**config.mk**
```make
export PLATFORM = asap7
export DESIGN_NAME = bcd_gate_counter
export DESIGN_NICKNAME = d
export VERILOG_FILES = /design/src/rtl/bcd_gate_counter.sv
export SDC_FILE = /design/constraint.sdc
export NUM_CORES = 1
export LEC_CHECK = 0
export BUFFER_PORTS_ARGS = -buffer_cell BUFx3_ASAP7_75t_R
export CAP_MARGIN = 0
export CORE_MARGIN = 2.5
export CORE_UTILIZATION = 40
export CORNER = TC
export DETAILED_ROUTE_END_ITERATION = 8
export GPL_TIMING_DRIVEN = 0
export PLACE_DENSITY = 0.72
export SYNTH_ARGS = -nofsm -noshare
export SYNTH_HDL_FRONTEND = slang
export SYNTH_SLANG_ARGS = --single-unit
```
**constraint.sdc**
```tcl
# times in ps, capacitances in fF
create_clock -name F_IN -period 350 [get_ports F_IN]
set_input_delay 0 -clock F_IN [delete_from_list [all_inputs] [get_ports F_IN]]
set_output_delay 0 -clock F_IN [all_outputs]
set_load 2 [all_outputs]
```
**src/rtl/bcd_gate_counter.sv**
```systemverilog
// Gated N-digit BCD event counter with snapshot latch, carry pulse and sticky overflow.
// Define BCD_GATE_COUNTER_DOWN_EN to add the UD port for up/down counting.
module bcd_gate_counter #(
    parameter int DIGITS  = 6,
    parameter int LAT_RST = 0
) (
    input  logic                F_IN,
    input  logic                CLR_N,
    input  logic                EN,
    input  logic                SCLR,
    input  logic                LATCH,
`ifdef BCD_GATE_COUNTER_DOWN_EN
    input  logic                UD,
`endif
    output logic [4*DIGITS-1:0] Q,
    output logic [4*DIGITS-1:0] Q_LAT,
    output logic                CO,
    output logic                OVF
);

    localparam int         W       = 4*DIGITS;
    localparam logic [3:0] LAT_NIB = 4'(LAT_RST);

    logic [W-1:0]  q_q, q_d;
    logic [W-1:0]  lat_q, lat_d;
    logic          co_q, co_d;
    logic          ovf_q, ovf_d;
    logic [DIGITS:0] nines;
    logic          up;

`ifdef BCD_GATE_COUNTER_DOWN_EN
    logic [DIGITS:0] zeros;

    assign up = UD;

    // Borrow chain: digit k moves only when every lower digit is 0
    always_comb begin
        zeros[0] = 1'b1;
        for (int k = 0; k < DIGITS; k++) begin
            zeros[k+1] = zeros[k] & (q_q[4*k +: 4] == 4'd0);
        end
    end
`else
    assign up = 1'b1;
`endif

    // Carry chain: digit k moves only when every lower digit is 9
    always_comb begin
        nines[0] = 1'b1;
        for (int k = 0; k < DIGITS; k++) begin
            nines[k+1] = nines[k] & (q_q[4*k +: 4] == 4'd9);
        end
    end

    always_comb begin
        q_d   = q_q;
        co_d  = 1'b0;
        ovf_d = ovf_q;
        lat_d = LATCH ? q_q : lat_q;
        if (SCLR) begin
            q_d   = '0;
            ovf_d = 1'b0;
        end else if (EN) begin
            if (up) begin
                for (int k = 0; k < DIGITS; k++) begin
                    if (nines[k]) begin
                        q_d[4*k +: 4] = (q_q[4*k +: 4] == 4'd9) ?
                                        4'd0 : q_q[4*k +: 4] + 4'd1;
                    end
                end
                if (nines[DIGITS]) begin
                    co_d  = 1'b1;
                    ovf_d = 1'b1;
                end
            end
`ifdef BCD_GATE_COUNTER_DOWN_EN
            else begin
                for (int k = 0; k < DIGITS; k++) begin
                    if (zeros[k]) begin
                        q_d[4*k +: 4] = (q_q[4*k +: 4] == 4'd0) ?
                                        4'd9 : q_q[4*k +: 4] - 4'd1;
                    end
                end
                if (zeros[DIGITS]) begin
                    co_d  = 1'b1;
                    ovf_d = 1'b1;
                end
            end
`endif
        end
    end

    always_ff @(posedge F_IN or negedge CLR_N) begin
        if (!CLR_N) begin
            q_q   <= '0;
            lat_q <= {DIGITS{LAT_NIB}};
            co_q  <= 1'b0;
            ovf_q <= 1'b0;
        end else begin
            q_q   <= q_d;
            lat_q <= lat_d;
            co_q  <= co_d;
            ovf_q <= ovf_d;
        end
    end

    assign Q     = q_q;
    assign Q_LAT = lat_q;
    assign CO    = co_q;
    assign OVF   = ovf_q;

endmodule
```
==> out/qor.yml, run 1 <==
cts_buffers: 5
drcViolationCount: 0
critPathLaunchType: "register"
cts_buffer_depth: 2
status: "finished clean"
worst-endpoint-required_ps: 396
worst-path-buf-inv: 2
synthToLayoutAreaGrowth_pct: 25.5
critPathCapture: "Q[21]"
maxCapViolCount: 0
ys.flop_type: "DFFASRHQNx1"
synth_top_area_cell: "DFFASRHQNx1"
yosysMostFrequentCell: "DFFASRHQNx1"
ff2ff_setup_slack_ps: 44
ys_async_sr_fraction_pct: 100
crit_fanout: 7
min_path_type: "in -> reg"
timing.critical_path.from: "Q[10]"
slew_viol_final: 0
cts_max_level: 2
synth_xor_area_share_pct: 2.40
wl_m4_um: 106
r2r-end: "Q[21]"
die_y_um: 15.0
timing.rr.start: "Q[10]"
grt_pass1_wl_um: 1390
synth_fa_ha_area_share_pct: 0
wl_m3_um: 418
synth_cell_types: 37
cts_tree: "done"
synth_top_area_share_pct: 47.3
grtUsageTotal_pct: 4.70
synth_area_leaders: "DFFASRHQNx1 (47%), OA21x2 (9.2%), NAND2x1 (6.8%), INVx1 (4.9%), OR3x1 (2.4%)"
floorplan.initialDensity_pct: 41.5
setup_violations: 0
synth_commonest_cells: "DFFASRHQNx1 (50), INVx1 (45), OA21x2 (36)"
io_buffer_count: 52
seq_area_frac_synth_pct: 47.3
rsz0062_at_grt: "no"
finalCritPeriodShare_pct: 87.4
routed_via_density: 6.08
clock-sinks: 50
m2_length_um: 328
slew_headroom_pct: 31.5
skew_ps: 8.15
fin_tns_setup_ps: 0
worstPathArrival_ps: 352
fmax_mhz: 3270
place_ws_ps: 52.6
syn-cell-area_sq_um: 40.0
antenna-diode-count: 0
synth_simple_gate_area_share_pct: 22.5
critPathCaptureType: "register"
slowest_delay_ps: 98
grt_pass1_vias: 2718
antenna_left: 0
pwr_density_cell_nw_per_um2: 5010
rows: 36
path_clk_slew_ps: 46
worst_path_max_delay_cell: "DFFASRHQNx1"
fin_ws_ps: 44.0
grt_max_degree: 51
r2r_cells: 6
insertion_delay_ps: 60
cts_root_buf: "BUFx2"
drt_pass1_iterations: 3
synth-compound-area-share_pct: 16.7
drive_gt1_share_pct: 40.7
synth_seq_cells: 50
wl_per_cell_um: 1.83
routed_wl_um: 872
utilization_pct: 52.0
hold_violations: 0
p_total_mw: 0.251
synth_warnings: 1
cts_setup_buffers: 0
core_sq_um: 96.6
grt_overflow_total: 0
postSynthCellCount: 285
leakage_nw: 40.4
cp_cell_sequence: "INVx4, OR5x1, OR5x1, OR4x1, AOI21x1, BUFx2"
place.gp.congestion: 0.527
ios: 55
dp_hpwl_um: 666
vdd_drop_max_mv: 1.62
tightest_slew_ps: 219
avgSynthCellArea_sq_um: 0.140
die_area_sq_um: 225
path_depth: 6
fin_nets: 409
cp_top_family: "simple AND/OR/NAND/NOR gates"
criticalPathCategory: "reg -> reg"
die_w_um: 15.0
drtIter0Drc: 63
cp_common_cell: "OR5x1"
period_minus_slack_ps: 306
num_vias: 2898
synth_comb_area_leader: "simple AND/OR/NAND/NOR gates"
layout by cell type (no fill, tap or decap), types with 2 or more instances in the layout:
master and count:
BUFx6f 6, AND3x1 5, XNOR2x2 6, NAND2x1 31
BUFx3 55, AND5x1 2, AOI21x1 3, OR5x1 3
INVx4 2, BUFx2 26, OA211x2 3, AO21x1 9
OA21x2 36, OAI21x1 5, OAI22x1 2, DFFASRHQNx1 50
AND4x1 9, AND2x2 9, TIEHIx1 50, INVx1 45
OR4x1 6, INVx2 7, AND4x2 2, OR2x2 3
OR3x1 11, NOR2x1 7
metal layers:
layer	up-vias	share of wire, %	track usage [%]
M7	-	0	0
M6	0	0	0
M5	0	2.1	0.843
M4	30	12	2.64
M3	156	48	9.28
M2	1598	38	10.1
M1	1114	-	-
flip-flops by register name (all words and copies together), names as in the netlist:
signal,count
CO,1
OVF,1
Q,24
Q_LAT,24
cells by family after synthesis:
| logic type | Yosys count |
|---|---|
| other cells | 1 |
| compound gates | 62 |
| flops | 50 |
| buf+inv | 72 |
| xor+xnor | 6 |
| simple gates | 94 |
through the flow:
step,hold slack [ps],instances,instance area [sq um]
floorplan,-21.2,334,42.2
global placement,23.1,458,48.8
detailed placement,23.5,458,48.8
CTS,2.79,477,50.2
global route,4.46,477,50.2
finish,4.27,477,50.2
layout make-up:
type	count	area (sq um)
fill	551	46.3
sequential	50	19.0
multi-input combinational	162	16.7
timing repair buffer	63	5.35
inverter	54	2.58
tie	50	2.19
tap	72	2.10
buffer	18	1.79
clock buffer	6	0.437
clock inverter	2	0.160
timing repair:
| item | in CTS | in global routing |
|---|---|---|
| endpoints found under the hold margin | 89 | 0 |
| resized for setup | 0 | 0 |
| hold buffers | 11 | 0 |
power breakdown:
group | switching, mW | internal [mW] | leakage [nW]
clock network | 0.0552 | 0.0201 | 0.588
logic | 0.0314 | 0.0237 | 32.0
registers | 0.00355 | 0.117 | 7.80
worst min-delay path, stage by stage:
cell and delay (ps):
BUFx2 13, BUFx3 18, BUFx2 21, NAND2x1 14, AND3x1 19
worst min-delay path by stage:
stage               start    end  cells after the start
global route           EN   Q[0]                      5
CTS                    EN   Q[0]                      5
floorplan           CLR_N     CO                      0
finish                 EN   Q[0]                      5
global placement     SCLR  Q[21]                      2
detailed placement   SCLR  Q[21]                      2
Note: power is estimated with default switching activity, not from simulation.
==> inputs of run 2 (changes only) <==
CELL_PAD_IN_SITES_DETAIL_PLACEMENT = 1   (was not set)
CELL_PAD_IN_SITES_GLOBAL_PLACEMENT = 2   (was not set)
CORE_UTILIZATION = 37   (was 40)
PLACE_DENSITY = 0.91   (was 0.72)
==> run 2 against run 1 <==
  * Power increased by 8.0%
  * First-iteration DRC count decreased by 32%
  * Core utilization shrank 3.0 points
  * Global-route usage rose by 0.15 points
  * Via count decreased by 0.55%
  * Non-clock buffer count stayed put
  * Worst setup slack better by 0.30 ps
  * Combinational power hardly changed
  * Largest cell class unchanged
  * Largest power group unchanged
==> out/qor.yml, run 2 (synthesis gave the netlist of run 1 again) <==
slew_headroom_pct: 28.5
cts_buffers: 5
grtUsageTotal_pct: 4.85
drive_gt1_share_pct: 40.7
ios: 55
tightest_slew_ps: 229
p_sw_mw: 0.0906
setup_violations: 0
ff2ff_setup_slack_ps: 44
cts_buffer_depth: 2
clockPowerShare_pct: 35.0
seqPwrFrac_pct: 44.6
status: "finished clean"
layout_common_cells: "BUFx3 (55), DFFASRHQNx1 (50), TIEHIx1 (50)"
die_area_sq_um: 237
worst-endpoint-required_ps: 396
post_cts_resized: 0
path_clk_slew_ps: 45
cts_setup_buffers: 0
cp_top_family: "simple AND/OR/NAND/NOR gates"
layout_commonest_cell: "BUFx3"
critPathLaunchType: "register"
drt_pass1_iterations: 2
slowest_delay_ps: 97
rsz0062_at_grt: "no"
synthToLayoutAreaGrowth_pct: 26.2
leakage_nw: 40.9
crit_fanout: 7
clock-sinks: 50
antenna-diode-count: 0
drtIter0Drc: 43
min_path_type: "in -> async"
skew_ps: 7.54
criticalPathCategory: "reg -> reg"
pwr-share-comb_pct: 20.4
cts_hold_buf: 11
die_y_um: 15.4
insertion_delay_ps: 60
cts_root_buf: "BUFx2"
drcViolationCount: 0
hold_violations: 0
power.share.switching_pct: 33.4
rows: 37
floorplan.initialDensity_pct: 38.9
multi_input_area_sq_um: 16.7
finalCritPeriodShare_pct: 87.3
worstPathArrival_ps: 352
grt_max_degree: 51
fin_nets: 409
place.gp.congestion: 0.540
hold_slack_ps: 5.35
vdd_drop_max_mv: 1.93
p_total_mw: 0.271
routed_wl_um: 935
routed_via_density: 6.02
critPathCaptureType: "register"
nFillCells: 741
slew_viol_final: 0
grt_pass1_vias: 2832
fmax_mhz: 3270
wl_per_cell_um: 1.95
antenna_left: 0
cp_cell_sequence: "INVx4, OR5x1, OR5x1, OR4x1, AOI21x1, BUFx2"
core_sq_um: 103
num_vias: 2882
dp_hpwl_um: 715
period_minus_slack_ps: 306
cts_max_level: 2
worst_path_max_delay_cell: "DFFASRHQNx1"
regArea_sq_um: 19.0
cts_tree: "done"
io_buffer_count: 52
cp_common_cell: "OR5x1"
wl_m4_um: 86
worst-path-buf-inv: 2
pwr_density_cell_nw_per_um2: 5370
utilization_pct: 49.0
grt_overflow_total: 0
fin_tns_setup_ps: 0
wl_m3_um: 459
die_w_um: 15.4
maxCapViolCount: 0
p_int_mw: 0.181
grt_pass1_wl_um: 1510
m2_length_um: 369
run 2: area by class of cell:
type / count / area share (%)
sequential: 50 / 37.5
tie: 50 / 4.33
inverter: 54 / 5.11
buffer: 18 / 3.55
tap: 74 / 4.27
clock inverter: 1 / 0.144
multi-input combinational: 162 / 33.0
timing repair buffer: 63 / 10.6
clock buffer: 7 / 1.53
run 2: path summary, 6_finish.rpt:
path / cells after the start / to / from
max in group asynchronous: 3 / Q_LAT[5] / CLR_N
min in group F_IN: 5 / Q[11] / SCLR
max: 6 / Q[21] / Q[10]
max reg2reg: 6 / Q[21] / Q[10]
min: 3 / Q_LAT[13] / CLR_N
min reg2reg: 2 / Q_LAT[16] / Q_LAT[16]
run 2: power groups by stage:
stage / clock network [mW] / logic [mW] / registers (mW)
after global placement: 0 / 0.0536 / 0.125
after detailed placement: 0 / 0.0541 / 0.125
after CTS: 0.0964 / 0.0564 / 0.121
after floorplan: 0 / 0.0345 / 0.125
final: 0.0949 / 0.0554 / 0.121
after global routing: 0.101 / 0.0596 / 0.122
run 2: stage by stage:
stage	std cells	worst slack [ps]	instance area, sq um
floorplan	334	67.9	42.2
global placement	460	53.5	48.9
detailed placement	460	51.6	48.9
CTS	479	42.2	50.5
global route	479	33.2	50.5
finish	479	44.3	50.5
run 2: layer usage:
metal  track usage [%]  share of wire [%]  vias to the layer above
M7                   0                  0                        -
M2                10.5                 39                     1607
M5               0.987                2.1                        0
M4                2.46                9.2                       31
M6                   0                  0                        0
M1                   -                  -                     1114
M3                9.68                 49                      130
run 2: tightest hold or removal path, cell delays in order:
cell and delay [ps]:
BUFx2 13, BUFx3 15, BUFx2 84
==> inputs of run 3 (changes only) <==
CORE_ASPECT_RATIO = 1.75   (was not set)
==> run 3 against run 2 <==
  * Maximum frequency about the same
  * Non-clock buffer count up 1
  * Clock skew down 4.2 ps
  * Clock-buffer cell count up 1
  * First-iteration DRC count up 58%
  * Critical endpoint unchanged
  * Largest power group unchanged
  * Highest routed layer unchanged
==> out/qor.yml, run 3 (synthesis gave the netlist of run 1 again) <==
status: "finished clean"
wl_per_cell_um: 1.87
fin_nets: 410
cp_cell_sequence: "INVx4, OR5x1, OR5x1, OR4x1, AOI21x1, BUFx2"
cts_max_level: 2
slew_viol_final: 0
cts_buffers: 5
criticalPathCategory: "reg -> reg"
antenna-diode-count: 0
final_cell_count_no_fill: 506
setup_violations: 0
routed_wl_um: 946
worstPathArrival_ps: 348
cts_setup_buffers: 0
routed_via_density: 5.68
maxCapViolCount: 0
drtIter0Drc: 68
worst_path_max_delay_cell: "DFFASRHQNx1"
drive_gt1_share_pct: 40.9
slowest_delay_ps: 93
grt_pass1_wl_um: 1490
layout_common_cells: "BUFx3 (55), DFFASRHQNx1 (50), TIEHIx1 (50)"
nFillCells: 753
grt_pass1_vias: 2880
hold_violations: 0
regArea_sq_um: 19.0
timing.rr.start: "Q[10]"
ff2ff_setup_slack_ps: 44
drt_pass1_iterations: 2
floorplan.initialDensity_pct: 38.1
utilization_pct: 49.0
ios: 55
drcViolationCount: 0
die_y_um: 18.8
rows: 50
antenna_left: 0
slew_headroom_pct: 24.6
r2r_cells: 6
core_sq_um: 105
fmax_mhz: 3270
grtUsageTotal_pct: 4.83
cts_tree: "done"
crit_fanout: 7
finalCritPeriodShare_pct: 87.3
place.gp.congestion: 0.523
period_minus_slack_ps: 306
tightest_slew_ps: 241
skew_ps: 3.39
pwr_density_cell_nw_per_um2: 5440
leakage_nw: 41.1
grt_max_degree: 51
worst-path-buf-inv: 2
path_clk_slew_ps: 27
rsz0062_at_grt: "no"
num_vias: 2874
io_buffer_count: 52
synthToLayoutAreaGrowth_pct: 28.6
layout_commonest_cell: "BUFx3"
die_area_sq_um: 241
cp_top_family: "simple AND/OR/NAND/NOR gates"
dpl.cell_count: 486
clock-sinks: 50
multi_input_area_sq_um: 16.7
cts_buffer_depth: 2
r2r-end: "Q[21]"
grt_overflow_total: 0
cts_root_buf: "BUFx4"
fin_tns_setup_ps: 0
dp_hpwl_um: 731
insertion_delay_ps: 58
worst-endpoint-required_ps: 392
cp_common_cell: "OR5x1"
die_w_um: 12.9
min_path_type: "in -> async"
critPathLaunchType: "register"
critPathCaptureType: "register"
vdd_drop_max_mv: 2.18
[run 3: worst max path at each step]
stage | slack (ps) | from | cells after the start | to
after floorplan | 68 | Q[10] | 5 | Q[17]
after global placement | 53 | Q[10] | 5 | Q[17]
after detailed placement | 51 | Q[10] | 5 | Q[17]
after CTS | 44 | Q[10] | 6 | Q[21]
after global routing | 37 | Q[10] | 6 | Q[21]
final | 44 | Q[10] | 6 | Q[21]
[run 3: repair_timing]
action	4_1_cts	5_1_grt
resized for setup	0	0
hold buffers	12	0
hold endpoints to repair	85	0
[run 3: stage by stage]
| step | power, mW | hold WS [ps] | worst slack (ps) | instance area, sq um |
|---|---|---|---|---|
| after floorplan | 0.159 | -21.2 | 67.9 | 42.2 |
| after global placement | 0.179 | 23.5 | 52.6 | 49.6 |
| after detailed placement | 0.180 | 24.0 | 50.5 | 49.6 |
| after CTS | 0.284 | 6.54 | 44.4 | 51.5 |
| after global routing | 0.291 | 8.67 | 37.4 | 51.5 |
| final | 0.280 | 5.97 | 44.3 | 51.5 |
[run 3: metal layers]
metal	track usage (%)	wire length, um	share of wire [%]	up-vias
M2	8.87	321	34	1617
M3	11.0	518	55	107
M7	0	0	0	-
M4	1.82	71	7.5	34
M5	1.52	36	3.8	0
M1	-	-	-	1116
M6	0	0	0	0
[run 3: layout make-up]
cell class	instances	area share, %
sequential	50	36.8
timing repair buffer	64	10.5
buffer	18	3.48
tap	100	5.66
multi-input combinational	162	32.4
clock buffer	8	1.87
inverter	54	5.01
tie	50	4.25
[run 3: worst reg2reg max path, stage by stage, from the launching register on]
cell	delay, ps
DFFASRHQNx1	93
INVx4	17
OR5x1	55
OR5x1	48
OR4x1	44
AOI21x1	13
BUFx2	20
[run 3: power breakdown]
| part | internal (mW) | switching [mW] |
|---|---|---|
| Clock | 0.0503 | 0.0524 |
| Sequential | 0.118 | 0.00365 |
| Combinational | 0.0238 | 0.0319 |
| Total | 0.192 | 0.0879 |
